### src/rtl/histo_ram_sched_if.sv
// Bus between the histogram RAM scheduler and its surroundings (ADC stream, RAM port A, UART tx FSM).
// The sat_flag member exists only when HISTO_SATURATE_EN is defined.
interface histo_ram_sched_if #(
  parameter int WIDTH_DATA  = 16,
  parameter int LENGTH_ADDR = 10,
  parameter int NSAMP_WIDTH = 32
);
  logic                   start;
  logic [NSAMP_WIDTH-1:0] n_samples;
  logic                   adc_valid;
  logic [LENGTH_ADDR-1:0] adc_code;
  logic                   adc_ready;
  logic                   ram_wen;
  logic [LENGTH_ADDR-1:0] ram_addr_a;
  logic [WIDTH_DATA-1:0]  ram_din_a;
  logic [WIDTH_DATA-1:0]  ram_dout_a;
  logic                   tx_run;
  logic                   tx_done;
  logic                   busy;
  logic [1:0]             phase;
  logic                   done;
`ifdef HISTO_SATURATE_EN
  logic                   sat_flag;
`endif

  modport master (
    input  start, n_samples, adc_valid, adc_code, ram_dout_a, tx_done,
    output adc_ready, ram_wen, ram_addr_a, ram_din_a, tx_run, busy, phase, done
`ifdef HISTO_SATURATE_EN
    , output sat_flag
`endif
  );

  modport slave (
    output start, n_samples, adc_valid, adc_code, ram_dout_a, tx_done,
    input  adc_ready, ram_wen, ram_addr_a, ram_din_a, tx_run, busy, phase, done
`ifdef HISTO_SATURATE_EN
    , input sat_flag
`endif
  );
endinterface

### src/rtl/histo_ram_sched.sv
// Owner of the shared histogram RAM: ACQUIRE (read-modify-write bins), DUMP (UART reads port B), CLEAR.
// Define HISTO_SATURATE_EN to make bins saturate at all-ones and expose the sticky sat_flag.
module histo_ram_sched #(
  parameter int WIDTH_DATA  = 16,
  parameter int LENGTH_ADDR = 10,
  parameter int NSAMP_WIDTH = 32
) (
  input logic              clk,
  input logic              rst,
  histo_ram_sched_if.master bus
);
  localparam logic [LENGTH_ADDR-1:0] LAST_ADDR = '1;

  typedef enum logic [2:0] {
    S_IDLE,
    S_ACQ_RD,
    S_ACQ_WR,
    S_DUMP,
    S_CLEAR
  } state_e;

  state_e                 state_q, state_d;
  logic [NSAMP_WIDTH-1:0] n_samp_q, cnt_q, cnt_inc;
  logic [LENGTH_ADDR-1:0] code_q, clr_addr_q;
  logic [1:0]             phase_q;
  logic                   busy_q, done_q;
  logic [WIDTH_DATA-1:0]  bin_next;
  logic                   start_ok;

  function automatic logic [1:0] phase_of(state_e s);
    case (s)
      S_ACQ_RD, S_ACQ_WR: phase_of = 2'b01;
      S_DUMP:             phase_of = 2'b10;
      S_CLEAR:            phase_of = 2'b11;
      default:            phase_of = 2'b00;
    endcase
  endfunction

  assign start_ok = (state_q == S_IDLE) && bus.start;
  assign cnt_inc  = cnt_q + NSAMP_WIDTH'(1);

`ifdef HISTO_SATURATE_EN
  assign bin_next = (&bus.ram_dout_a) ? bus.ram_dout_a : bus.ram_dout_a + WIDTH_DATA'(1);
`else
  assign bin_next = bus.ram_dout_a + WIDTH_DATA'(1);
`endif

  // NOTE: sequential state uses non-blocking assignments so every register samples pre-edge values.
  always_ff @(posedge clk or negedge rst) begin
    if (!rst) state_q <= S_IDLE;
    else      state_q <= state_d;
  end

  // NOTE: every combinational output gets a default first, so no path can infer a latch.
  always_comb begin
    state_d = state_q;
    case (state_q)
      S_IDLE:   if (bus.start) state_d = (bus.n_samples == '0) ? S_DUMP : S_ACQ_RD;
      S_ACQ_RD: if (bus.adc_valid) state_d = S_ACQ_WR;
      S_ACQ_WR: state_d = (cnt_inc == n_samp_q) ? S_DUMP : S_ACQ_RD;
      S_DUMP:   if (bus.tx_done) state_d = S_CLEAR;
      S_CLEAR:  if (clr_addr_q == LAST_ADDR) state_d = S_IDLE;
      default:  state_d = S_IDLE;
    endcase
  end

  always_comb begin
    bus.adc_ready  = 1'b0;
    bus.ram_wen    = 1'b0;
    bus.ram_addr_a = '0;
    bus.ram_din_a  = '0;
    bus.tx_run     = 1'b0;
    case (state_q)
      S_ACQ_RD: begin
        bus.adc_ready = 1'b1;
        if (bus.adc_valid) bus.ram_addr_a = bus.adc_code;
      end
      S_ACQ_WR: begin
        // The read issued last cycle returns now; the write lands before the next read.
        bus.ram_wen    = 1'b1;
        bus.ram_addr_a = code_q;
        bus.ram_din_a  = bin_next;
      end
      S_DUMP:  bus.tx_run = 1'b1;
      S_CLEAR: begin
        bus.ram_wen    = 1'b1;
        bus.ram_addr_a = clr_addr_q;
      end
      default: ;
    endcase
  end

  always_ff @(posedge clk or negedge rst) begin
    if (!rst) begin
      n_samp_q   <= '0;
      cnt_q      <= '0;
      code_q     <= '0;
      clr_addr_q <= '0;
      phase_q    <= 2'b00;
      busy_q     <= 1'b0;
      done_q     <= 1'b0;
    end else begin
      // phase/busy are registered from the next state so they line up with state_q.
      phase_q <= phase_of(state_d);
      busy_q  <= (state_d != S_IDLE);
      done_q  <= (state_q == S_CLEAR) && (clr_addr_q == LAST_ADDR);
      if (start_ok) begin
        n_samp_q <= bus.n_samples;
        cnt_q    <= '0;
      end
      if (state_q == S_ACQ_RD && bus.adc_valid) code_q <= bus.adc_code;
      if (state_q == S_ACQ_WR) cnt_q <= cnt_inc;
      if (state_q == S_CLEAR) clr_addr_q <= clr_addr_q + LENGTH_ADDR'(1);
      else                    clr_addr_q <= '0;
    end
  end

  assign bus.phase = phase_q;
  assign bus.busy  = busy_q;
  assign bus.done  = done_q;

`ifdef HISTO_SATURATE_EN
  logic sat_q;

  always_ff @(posedge clk or negedge rst) begin
    if (!rst)                                            sat_q <= 1'b0;
    else if (start_ok)                                   sat_q <= 1'b0;
    else if (state_q == S_ACQ_WR && (&bus.ram_dout_a))   sat_q <= 1'b1;
  end

  assign bus.sat_flag = sat_q;
`endif
endmodule

### src/flat_wrapper.sv
// flat-port wrapper written by rule: the top's interface ports become plain ports
module histo_ram_sched_flat 
#(
  parameter int WIDTH_DATA  = 16,
  parameter int LENGTH_ADDR = 10,
  parameter int NSAMP_WIDTH = 32
)
  (clk, rst, bus_start, bus_n_samples, bus_adc_valid, bus_adc_code, bus_ram_dout_a, bus_tx_done, bus_adc_ready, bus_ram_wen, bus_ram_addr_a, bus_ram_din_a, bus_tx_run, bus_busy, bus_phase, bus_done);
  histo_ram_sched_if #(.WIDTH_DATA(WIDTH_DATA), .LENGTH_ADDR(LENGTH_ADDR), .NSAMP_WIDTH(NSAMP_WIDTH)) bus_i ();
  input logic clk;
  input logic rst;
  input wire logic [$bits(bus_i.start)-1:0] bus_start;
  input wire logic [$bits(bus_i.n_samples)-1:0] bus_n_samples;
  input wire logic [$bits(bus_i.adc_valid)-1:0] bus_adc_valid;
  input wire logic [$bits(bus_i.adc_code)-1:0] bus_adc_code;
  input wire logic [$bits(bus_i.ram_dout_a)-1:0] bus_ram_dout_a;
  input wire logic [$bits(bus_i.tx_done)-1:0] bus_tx_done;
  output wire logic [$bits(bus_i.adc_ready)-1:0] bus_adc_ready;
  output wire logic [$bits(bus_i.ram_wen)-1:0] bus_ram_wen;
  output wire logic [$bits(bus_i.ram_addr_a)-1:0] bus_ram_addr_a;
  output wire logic [$bits(bus_i.ram_din_a)-1:0] bus_ram_din_a;
  output wire logic [$bits(bus_i.tx_run)-1:0] bus_tx_run;
  output wire logic [$bits(bus_i.busy)-1:0] bus_busy;
  output wire logic [$bits(bus_i.phase)-1:0] bus_phase;
  output wire logic [$bits(bus_i.done)-1:0] bus_done;
  assign bus_i.start = bus_start;
  assign bus_i.n_samples = bus_n_samples;
  assign bus_i.adc_valid = bus_adc_valid;
  assign bus_i.adc_code = bus_adc_code;
  assign bus_i.ram_dout_a = bus_ram_dout_a;
  assign bus_i.tx_done = bus_tx_done;
  assign bus_adc_ready = bus_i.adc_ready;
  assign bus_ram_wen = bus_i.ram_wen;
  assign bus_ram_addr_a = bus_i.ram_addr_a;
  assign bus_ram_din_a = bus_i.ram_din_a;
  assign bus_tx_run = bus_i.tx_run;
  assign bus_busy = bus_i.busy;
  assign bus_phase = bus_i.phase;
  assign bus_done = bus_i.done;
  histo_ram_sched #(.WIDTH_DATA(WIDTH_DATA), .LENGTH_ADDR(LENGTH_ADDR), .NSAMP_WIDTH(NSAMP_WIDTH)) u_core (.clk(clk), .rst(rst), .bus(bus_i));
endmodule
### config.mk
export PLATFORM = asap7
export DESIGN_NAME = histo_ram_sched_flat
export DESIGN_NICKNAME = d
export VERILOG_FILES = /design/src/rtl/histo_ram_sched_if.sv /design/src/rtl/histo_ram_sched.sv /design/src/flat_wrapper.sv
export SDC_FILE = /design/constraint.sdc
export NUM_CORES = 1
export LEC_CHECK = 0
export CAP_MARGIN = 40
export CORE_MARGIN = 2
export CORE_UTILIZATION = 30
export CORNER = BC
export CTS_BUF_LIST = BUFx8_ASAP7_75t_R
export CTS_CLUSTER_SIZE = 30
export DETAILED_ROUTE_END_ITERATION = 16
export DONT_BUFFER_PORTS = 1
export GPL_ROUTABILITY_DRIVEN = 0
export RECOVER_POWER = 50
export SYNTH_ARGS = -nofsm -noshare
export SYNTH_HDL_FRONTEND = slang
export SYNTH_SLANG_ARGS = --single-unit
### constraint.sdc
# times in ps, capacitances in fF
create_clock -name clk -period 557 [get_ports clk]
set_input_delay 55.7 -clock clk [delete_from_list [all_inputs] [get_ports clk]]
set_output_delay 55.7 -clock clk [all_outputs]
set_load 2 [all_outputs]
After elaboration in Yosys (flattened, before gate mapping)
Cells that the tools add are included.
{ "word_totals": {"input_bits": 63, "wordCells": 47, "register_bits": 91, "out_inout_bits": 33, "latchBits": 0, "mem_count": 0, "ramBits": 0, "romBits": 0} }
{ "classes": {"shift": 0, "n_eq_ne": 10, "multipliers": 0, "add_sub_neg": 3, "n_div": 0, "mux": 17, "n_lt_le_gt_ge": 0, "n_reduce_logical": 9, "bitwise": 0} }
{ "op_table": {"columns": ["op", "n"], "rows": [
  ["2-to-1 mux 32 bit", 2],
  ["adder 32 x 1 -> 32 bit (second input constant)", 1],
  ["equality test 32 bit", 1],
  ["zero test 32 bit", 1],
  ["one-hot mux 10 bit (3 select lines)", 1],
  ["2-to-1 mux 10 bit", 2],
  ["adder 16 x 1 -> 16 bit (second input constant)", 1],
  ["2-to-1 mux 16 bit", 1],
  ["one-hot mux 3 bit (5 select lines)", 1],
  ["equality test 3 x 2 -> 1 bit (second input constant)", 4],
  ["2-to-1 mux 3 bit", 4],
  ["adder 10 x 1 -> 10 bit (second input constant)", 1],
  ["equality test 10 bit (second input constant)", 1],
  ["equality test 3 x 1 -> 1 bit (second input constant)", 2],
  ["equality test 3 bit (second input constant)", 2],
  ["one-hot mux 2 bit (3 select lines)", 1],
  ["2-to-1 mux 2 bit", 2],
  ["OR reduction 2 bit", 2],
  ["logical AND 1 bit", 3],
  ["zero test 3 bit", 1],
  ["2-to-1 mux 1 bit", 3],
  ["nonzero test 3 bit", 1],
  ["nonzero test 2 bit", 1]
]} }

Logic depth before layout (Yosys ltp)
Gate-level depths: netlist (run 1).
{ "logic_depth": {"ltp_word": 7, "mapped_depth": 10, "depth_no_buf": 7} }

Worst setup path after synthesis (run 1)
No wires, ideal clock.
{ "synth_path": {"kind": "flip-flop to flip-flop", "start": "reg u_core.cnt_q[0]", "end": "reg u_core.phase_q[1], in the netlist u_core.bus.phase[1]", "path_buffers": 2, "setup_ps": 14.7, "stages_incl_launch_ff": 10, "slack_ps": 256.1, "t_required_ps": 542.3, "arrival_ps": 286.1, "cell_sequence": "DFFASRHQNx1 -> BUFx6f -> OR5x2 -> OR3x2 -> BUFx3 -> XNOR2x2 -> AND4x1 -> AND5x1 -> AND5x2 -> AO211x2"} }
{ "synth_via": {"elab_chain_len": 7, "elab_cells_between_ends": 10, "cone_classes": "add/sub (1); eq/ne (5); mux (3); reduce/logical (1)"} }
{ "synth_lines": {"columns": ["element", "line", "rtl"], "rows": [
  ["from (decl)", "histo_ram_sched.sv:23", "logic [NSAMP_WIDTH-1:0] n_samp_q, cnt_q, cnt_inc;"],
  ["from (signal assigned)", "histo_ram_sched.sv:112", "if (state_q == S_ACQ_WR) cnt_q <= cnt_inc;"],
  ["adder 32 x 1 -> 32 bit *", "histo_ram_sched.sv:40", "assign cnt_inc = cnt_q + NSAMP_WIDTH'(1);"],
  ["equality test 32 bit *", "histo_ram_sched.sv:60", "S_ACQ_WR: state_d = (cnt_inc == n_samp_q) ? S_DUMP : S_ACQ_RD;"],
  ["2-to-1 mux 2 bit *", "histo_ram_sched.sv:60", null],
  ["one-hot mux 3 bit (5 select lines) *", "histo_ram_sched.sv:57", "case (state_q)"],
  ["equality test 3 x 1 -> 1 bit / equality test 3 x 2 -> 1 bit (equally long branches)", "histo_ram_sched.sv:31", "case (s)"],
  ["OR reduction 2 bit", "histo_ram_sched.sv:31", null],
  ["one-hot mux 2 bit (3 select lines) *", "histo_ram_sched.sv:31", null],
  ["to (signal assigned)", "histo_ram_sched.sv:104", "phase_q <= phase_of(state_d);"],
  ["to (decl)", "histo_ram_sched.sv:25", "logic [1:0] phase_q;"]
]} }
Mark *: on every way between the ends. The rest lies on a longest branch, timed or not.
A chain may end at the register's enable or synchronous reset.

Final worst setup path (run 1)
Ends and elaborated chain as after synthesis.

==> results of run 1 <==
## power breakdown
| group | total, mW | switching (mW) | internal [mW] |
|---|---|---|---|
| registers | 0.359 | 0.0682 | 0.291 |
| logic | 0.485 | 0.236 | 0.249 |
| clock network | 0.189 | 0.105 | 0.0836 |
## registers in the layout (all words and copies together), names as in the netlist
signal,cells
u_core.bus.phase,2
u_core.n_samp_q,32
u_core.code_q,10
u_core.state_q,3
u_core.bus.busy,1
u_core.bus.done,1
u_core.clr_addr_q,10
u_core.cnt_q,32
## cell type report
cell class	instances	area (sq um)	share of cell area, %
well taps	124	3.62	3.79
clock buffers	9	1.57	1.65
inverters	34	1.49	1.56
clock inverters	7	1.36	1.42
repair buffers	5	0.554	0.581
flip-flops and latches	91	34.5	36.2
multi-input cells	445	48.3	50.6
tie cells	91	3.98	4.17
## routing by layer
metal / up-vias / wire length, microns / track usage [%]
M7: - / 0 / 0
M6: 0 / 0 / 0
M5: 0 / 56 / 1.43
M4: 42 / 309 / 3.63
M3: 369 / 825 / 9.13
M2: 3388 / 798 / 12.6
M1: 2177 / - / -
## what timing repair did
action,CTS,global route
hold buffers,1,0
setup endpoints to repair,0,0
hold endpoints to repair,31,0
## Yosys cell counts (2+ instances only)
cell type	instances	area, sq um
DFFASRHQNx1	91	34.5
AO21x1	74	6.47
NOR2x1	40	3.50
XNOR2x2	39	6.25
AND2x2	35	3.06
BUFx2	34	2.48
INVx1	34	1.49
OAI21x1	30	3.50
NAND2x1	25	2.19
OR2x2	25	2.19
OR3x1	25	2.19
OR4x1	22	2.25
AND3x1	21	1.84
OA21x2	21	2.14
OAI22x1	17	2.48
XOR2x2	16	2.57
OR5x1	11	1.28
AND5x1	6	0.700
AND4x1	5	0.510
AO32x1	5	0.583
AO22x1	4	0.525
AND5x2	3	0.875
AOI21x1	3	0.350
NOR3x1	3	0.481
AO211x2	2	0.467
AO221x1	2	0.292
BUFx3	2	0.175
NAND3x1	2	0.321
OA211x2	2	0.233
OR3x2	2	0.204
## logic make-up (layout without fill, tap and decap cells)
group	after synthesis	after routing	synth area share (%)
simple gates	228	228	25.3
compound gates	162	162	19.9
flops	91	91	39.5
buf+inv	72	55	5.21
xor+xnor	55	55	10.1
other cells	1	91	0.0501
## per-stage QoR
step           worst slack, ps  power, mW  cell area [sq um]  hold slack [ps]  instances
6_report                   197       1.03               95.4             4.27        806
5_1_grt                    193       1.07               95.4             2.89        806
4_1_cts                    200       1.04               95.4             1.13        806
3_5_place_dp               204      0.846               92.4             40.7        789
3_3_place_gp               207      0.842               92.1             39.6        788
2_1_floorplan              256      0.806               91.3             38.0        699
## worst paths after layout
| check | startpoint | end |
|---|---|---|
| hold reg to reg | u_core.cnt_q[27] | u_core.cnt_q[27] |
| setup reg to reg | u_core.cnt_q[0] | u_core.bus.phase[1] |
| hold / removal | rst | u_core.cnt_q[22] |
| min in group clk | bus_n_samples[13] | u_core.n_samp_q[13] |
| setup / recovery | u_core.cnt_q[0] | u_core.bus.phase[1] |
| max in group asynchronous | rst | u_core.cnt_q[28] |
==> impl_results.md, run 1 <==
- Final-layout fill cell count: between 1000 and 1500
- TritonCTS Buffers: 9
- Worst VDD drop: 0.00222 V
- Routed len/inst: 2.47 microns
- Remaining DRCs: 0
- CP most frequent cell: AND5x2
- DRT iter0 DRCs: about 170
- Largest delay share family, worst path: simple AND/OR/NAND/NOR gates
- Crit Path Category: reg2reg
- Data required time of the worst path: 586 ps
- Overflow after GRT: 0
- DP HPWL: 1480 microns
- Mapped cell area: ~90 sq um
- Syn-to-layout area delta: 9.13%
- RSZ-0062 raised after global routing: no
- Worst path max stage delay: 68 ps
- Vias in the first global route: 5267
- # setup viols final: 0
- Async S/R FF share, synth: 100%
- Total of max-cap violations: 0
- CTS tree: built
- Antenna cells: 0
- Yosys warning count: 1
- Post_cts resized: 0
- Detailed Routing Iterations Pass 1: 4
- ANT nets after route: 0
- Initial core utilization: 30.7%
- Die span in y: 21.1 microns
- Clock Path Buffers: 2
- Cells after Synth: 609
- Crit path max-delay cell type: DFFASRHQNx1
- H-tree depth: 3
- R2r setup slk: 197 ps
- Final core occ: 33.5%
- Largest net degree at the start of global routing: 62
- Static Leak: 46.9 nW
- CP Capture Type: register
- Worst reg-to-reg path cell count: 7
- Hold Violations, Final: 0
- Crit share post-route: 64.7%
- First-pass GRT wire length: ~3000 microns
- Setup bufs post-CTS: 0
- Chip width: 21.1 microns
- Core area: 285 sq um
- Stages on the worst setup path: 7
- CTS root buf: BUFx8
- Register area share after synthesis: 39.5%
- Post-synth top flop: DFFASRHQNx1
- Tot GR Track Use: 5.41%
- Crit start category: register
- Final WL: 1990 microns
- Site Rows: 62
- Fin. max-slew vios: 0
- Commonest non-fill, non-tap cells in the layout: 91 x DFFASRHQNx1, 91 x TIEHIx1, 74 x AO21x1
- Status: complete, no violations
- Nets: 740
- Setup Total Neg Slack: 0 ps
- Synth Area per Inst: about 0.14 sq um
- Post-synthesis sequential element count: 91
- Clock sinks: 91
- CP arrival: ~390 ps
- I/O Pins: between 90 and 100
- Worst Path Max Fanout: 16
- Fraction of layout cells with a size suffix above 1: 24.8%
- CP Cell Sequence: OR5x2 > OR4x2 > OR3x1 > XNOR2x2 > AND5x2 > AND5x2 > AO211x2
- Skew final: 4.14 ps
- F_max: 2780 MHz
- Vias/cell: 7.41
- Worst-margin pin slew: ~180 ps
- Skew-Pair Late Insertion Delay: 44 ps
- I/O Buffers: 0
- Unique masters post-synth: 38
- Via count: about 6000
- CTS clk-pin slew, worst paths: 17 ps
- Area of the die: 444 sq um
- Power density over the cells: ~11000 mW/mm^2
- Bufs and invs on worst path: 0
- Slew headroom: 43.1%
- HP Class: in2async
- Final min period: 360 ps
(Power assumes the default switching activity.)
==> run 2: changes to the inputs <==
- clock period: 557 -> 320 ps (I/O delays scaled with it)
==> impl_results.md, run 2 (synthesis gave the netlist of run 1 again) <==
- Status: complete, no violations
- Total power: 1.88 mW (+82%)
- Via count: 6351 (+6.3%)
- Area after DPL: 94.7 sq um (+2.5%)
- Remaining DRCs: 0 (unchanged)
- TritonCTS Buffers: 9 (unchanged)
- Antenna cells: 0 (unchanged)
- F_max: 3280 MHz (+18%)
- DP HPWL: 1550 microns (+4.4%)
- I/O Pins: 96 (unchanged)
- # setup viols final: 0 (unchanged)
- Fraction of layout cells with a size suffix above 1: 33.9% (+9.1 points)
- Wire length on M2: 879 microns (+10%)
- First-pass GRT wire length: 3190 microns (+6.6%)
- Vias in the first global route: 5711 (+8.4%)
- Crit share post-route: 95.3% (+31 points)
- Nets: 834 (+13%)
- Multi-input gate area: 48.3 sq um (unchanged)
- Final WS setup: 15.2 ps (-182 ps)
- CTS tree: built
- Crit path max-delay cell type: DFFASRHQNx1
- CP arrival: 334 ps (-56 ps)
- Bufs and invs on worst path: 1 (+1)
- M3 Wirelength: 876 microns (+6.2%)
- Vias/cell: 7.06 (-4.8%)
- Skew-Pair Late Insertion Delay: 45 ps (about the same)
- Post-route cell area: 102 sq um (+7.3%)
- Reg area: 34.5 sq um (unchanged)
- Final-layout fill cell count: 1309 (-5.1%)
- CP Capture Type: register
- Worst-margin pin slew: 319 ps (+137 ps)
- Core area: 285 sq um (unchanged)
- Worst VDD drop: 0.00420 V (+89%)
- H-tree depth: 3 (unchanged)
- Setup Total Neg Slack: 0 ps (unchanged)
- DRT iter0 DRCs: 147 (-15%)
- Clock sinks: 91 (unchanged)
- Die span in y: 21.1 microns (unchanged)
- Final WL: 2100 microns (+5.3%)
- Fin. max-slew vios: 0 (unchanged)
- Final core occ: 35.9% (+2.4 points)
- Tot GR Track Use: 5.72% (+0.31 points)
- Slew headroom: 0.251% (-43 points)
- Biggest regs: u_core.cnt_q (32), u_core.n_samp_q (32)
- Data required time of the worst path: 349 ps (-237 ps)
- Largest delay share family, worst path: simple AND/OR/NAND/NOR gates
- I/O Buffers: 0 (unchanged)
- Chip width: 21.1 microns (unchanged)
- Site Rows: 62 (unchanged)
- Crit Path Category: reg2reg
- Final min period: 305 ps (-55.4 ps)
- Detailed Routing Iterations Pass 1: 4 (unchanged)
- Clock Path Buffers: 2 (unchanged)
- CTS clk-pin slew, worst paths: 15 ps (-2 ps)
- Routed len/inst: 2.33 microns (-5.7%)
- Power density over the cells: 18400 mW/mm^2 (+70%)
- Area of the die: 444 sq um (unchanged)
- Total of max-cap violations: 0 (unchanged)
- Overflow after GRT: 0 (unchanged)
- Largest net degree at the start of global routing: 92 (+48%)
- CTS root buf: BUFx8
- Worst slack at placement: 19.1 ps (-185 ps)
- Worst path max stage delay: 51 ps (-18 ps)
- Hold Violations, Final: 0 (unchanged)
- HP Class: in2reg
- ANT nets after route: 0 (unchanged)
- Commonest non-fill, non-tap cells in the layout: 91 x DFFASRHQNx1, 91 x TIEHIx1, 74 x AO21x1
- Syn-to-layout area delta: 17.1%
- Worst Path Max Fanout: 13 (-3)
- Crit start category: register
- M4 wire len: 282 microns (-8.7%)
- Initial core utilization: 30.7% (unchanged)
- Skew final: 4.67 ps (+0.525 ps)
- Static Leak: 53.6 nW (+14%)
- RSZ-0062 raised after global routing: no
- CP Cell Sequence: OR5x2 > BUFx3 > OR4x1 > XNOR2x2 > AND4x1 > AND5x1 > AND5x2 > AO211x2
run 2: cell count changes in the layout (fill, tap and decap cells not counted), sizes merged:
cell / change
BUF: +95
CKINVDC: -1
run 2: where the power goes:
part	internal, mW	total [mW]	switching [mW]	leakage [nW]
combinational	0.487	0.933	0.446	41.8
sequential	0.508	0.619	0.111	9.80
clock	0.155	0.330	0.175	1.95
total	1.15	1.88	0.732	53.6
run 2: final cells by class:
cell class              count  area share (%)
well taps                 124            3.53
flip-flops and latches     91            33.7
repair buffers             99            7.54
clock inverters             6           0.955
clock buffers              10            1.71
inverters                  34            1.45
tie cells                  91            3.89
multi-input cells         445            47.2
run 2: worst paths after layout:
kind / start / end / slack (ps) / depth (start not counted)
max: u_core.cnt_q[4] / u_core.bus.phase[1] / 15 / 8
min: bus_n_samples[1] / u_core.n_samp_q[1] / 1 / 2
max reg2reg: u_core.cnt_q[4] / u_core.bus.phase[1] / 15 / 8
min reg2reg: u_core.cnt_q[27] / u_core.cnt_q[27] / 40 / 1
max in group asynchronous: rst / u_core.code_q[5] / 192 / 2
min in group asynchronous: rst / u_core.n_samp_q[24] / 52 / 2
run 2: through the flow:
step                hold slack (ps)  std cells
global route                 0.0372        900
finish                         1.13        900
CTS                          0.0684        894
global placement               22.9        816
floorplan                      15.1        699
detailed placement             23.0        816
run 2: worst reg2reg max path: cells and delay by family (launching register included):
kind,cells,stage delay [ps]
and+or+nand+nor,5,168
AOI/OAI and AO/OA,1,23
xor gates and xnor gates,1,24
DFF,1,51
buffers and inverters,1,25
run 2: what timing repair did:
action	in CTS	in global routing
hold buffers	62	6
setup buffers	0	0
hold endpoints to repair	133	6
run 2: per-layer routing:
layer,part of all wire [%],up-vias,global-route usage (%)
M7,0,-,0
M6,0,0,0
M5,2.8,0,1.52
M4,13,42,3.08
M3,42,393,9.89
M2,42,3551,13.7
M1,-,2365,-
==> run 3: changes to the inputs <==
- GPL_TIMING_DRIVEN: default -> 0
==> impl_results.md, run 3 (synthesis gave the netlist of run 1 again) <==
- Status: finished, violations left
- Failing checks: slew limit
- Chip width: 21.1 microns (unchanged)
- CP Cell Sequence: OR5x2 > OR4x2 > BUFx12f > OAI21x1 > AND5x2 > AND5x2 > AND5x2 > AO211x2
- Skew final: 3.70 ps (-0.965 ps)
- Site Rows: 62 (unchanged)
- Wire length on M2: 890 microns (+1.3%)
- Remaining DRCs: 0 (unchanged)
- Slew headroom: -9.08% (-9.3 points)
- I/O Pins: 96 (unchanged)
- ANT nets after route: 0 (unchanged)
- M4 wire len: 305 microns (+8.2%)
- Via count: 6624 (+4.3%)
- Vias/cell: 7.16 (+1.5%)
- Data required time of the worst path: 348 ps (about the same)
- CP arrival: 344 ps (+11 ps)
- First-pass GRT wire length: 3260 microns (+2.4%)
- Worst-margin pin slew: 349 ps (+29.9 ps)
- Placed cells: 823 (+0.86%)
- Total of max-cap violations: 0 (unchanged)
- Overflow after GRT: 0 (unchanged)
- Hold Violations, Final: 0 (unchanged)
- Final min period: 316 ps (+11.2 ps)
- Worst Path Max Fanout: 9 (-4)
- Nets: 859 (+3.0%)
- # setup viols final: 0 (unchanged)
- DP HPWL: 1630 microns (+5.1%)
- CTS clk-pin slew, worst paths: 15 ps (about the same)
- Tot GR Track Use: 5.92% (+0.20 points)
- Largest delay share family, worst path: simple AND/OR/NAND/NOR gates
- Setup Total Neg Slack: 0 ps (unchanged)
- Core area: 285 sq um (unchanged)
- Commonest non-fill, non-tap cells in the layout: 106 x BUFx2, 91 x DFFASRHQNx1, 91 x TIEHIx1
- Die span in y: 21.1 microns (unchanged)
- M3 Wirelength: 953 microns (+8.8%)
- DRT iter0 DRCs: 162 (+10%)
- Total power: 1.91 mW (+1.5%)
- TritonCTS Buffers: 9 (unchanged)
- Fraction of layout cells with a size suffix above 1: 35.7% (+1.8 points)
- H-tree depth: 3 (unchanged)
- HP Class: in2reg
- I/O Buffers: 0 (unchanged)
- CP most frequent cell: AND5x2
- Crit share post-route: 98.8% (+3.5 points)
- Clock Path Buffers: 2 (unchanged)
- CP Capture Type: register
- Initial core utilization: 30.7% (unchanged)
- RSZ-0062 raised after global routing: no
- Vias in the first global route: 5762 (+0.89%)
- Crit Path Category: reg2reg
- Syn-to-layout area delta: 18.5%
- Antenna cells: 0 (unchanged)
- Detailed Routing Iterations Pass 1: 4 (unchanged)
- Commonest non-fill, non-tap cell in the layout: BUFx2
- Power density over the cells: 18500 mW/mm^2 (+0.32%)
- Crit start category: register
- Skew-Pair Late Insertion Delay: 44 ps (about the same)
- Worst path max stage delay: 56 ps (+5 ps)
- CTS tree: built
- Routed len/inst: 2.38 microns (+2.0%)
- Largest net degree at the start of global routing: 92 (unchanged)
- Crit path max-delay cell type: DFFASRHQNx1
- F_max: 3160 MHz (-3.5%)
- Clock sinks: 91 (unchanged)
- Fin. max-slew vios: 44 (+44)
- Worst VDD drop: 0.00394 V (-6.1%)
- Bufs and invs on worst path: 1 (unchanged)
- CTS root buf: BUFx8
- Static Leak: 54.6 nW (+2.0%)
- Area of the die: 444 sq um (unchanged)
- Biggest regs: u_core.cnt_q (32), u_core.n_samp_q (32)
- Final WL: 2200 microns (+4.8%)
- Fin cells: 925 (+2.8%)
-- run 3: changes by cell type in the layout (fill, tap and decap cells not counted) --
cell / previous run / this run
BUFx3: 29 / 15
CKINVDCx5p33: 2 / 0
BUFx2: 69 / 106
INVx1: 34 / 36
BUFx8: 10 / 9
INVx2: 1 / 0
INVx3: 0 / 1
BUFx12f: 0 / 1
INVx5: 1 / 2
BUFx4f: 0 / 1
-- run 3: timing repair --
action / CTS / global route
endpoints found under the setup margin: 1 / 1
pin swaps: 1 / 2
gates cloned: 0 / 0
setup buffers: 1 / 12
hold endpoints to repair: 132 / 6
hold buffers: 67 / 6
-- run 3: worst register-to-register path, stage delays in order, from the launching register on --
cell	delay (ps)
DFFASRHQNx1	56
OR5x2	52
OR4x2	47
BUFx12f	20
OAI21x1	13
AND5x2	25
AND5x2	30
AND5x2	34
AO211x2	24
-- run 3: stage by stage --
stage          hold slack [ps]  area [sq um]  util [%]  setup WS, ps
2_1_floorplan             15.1          91.3         -          19.1
3_3_place_gp              23.0          94.9      33.3        -0.163
3_5_place_dp              23.0          94.9      33.3        0.0204
4_1_cts                 0.0988           102      35.9         0.101
5_1_grt                  0.439           104      36.4         0.108
6_report                  2.36           104      36.4          3.98
-- run 3: worst paths after layout --
| path | from | to | slack [ps] | depth (start not counted) |
|---|---|---|---|---|
| worst max-delay path | u_core.cnt_q[2] | u_core.bus.phase[1] | 4 | 8 |
| worst min-delay path | bus_n_samples[22] | u_core.n_samp_q[22] | 2 | 2 |
| worst max register to register | u_core.cnt_q[2] | u_core.bus.phase[1] | 4 | 8 |
| worst min register to register | u_core.cnt_q[27] | u_core.cnt_q[27] | 41 | 1 |
| max in group asynchronous | rst | u_core.n_samp_q[18] | 182 | 2 |
| min in group asynchronous | rst | u_core.n_samp_q[24] | 55 | 2 |
-- run 3: report_power, final --
part / total, mW / switching [mW] / internal [mW]
sequential: 0.617 / 0.108 / 0.508
clock: 0.303 / 0.163 / 0.139
combinational: 0.992 / 0.466 / 0.526
total: 1.91 / 0.738 / 1.17
-- run 3: area by class of cell --
type / instances / area, sq um
inverter: 34 / 1.49
clock inverter: 7 / 0.539
tap: 124 / 3.62
fill: 1378 / 181
clock buffer: 9 / 1.57
buffer: 38 / 3.11
sequential: 91 / 34.5
tie: 91 / 3.98
timing repair buffer: 86 / 6.46
multi-input combinational: 445 / 48.3
-- run 3: routing by layer --
layer,up-vias,track usage (%),share of wire (%)
M6,0,0,0
M3,414,10.5,43
M7,-,0,0
M5,2,1.31,2.1
M2,3754,13.9,41
M4,39,3.43,14
M1,2415,-,-
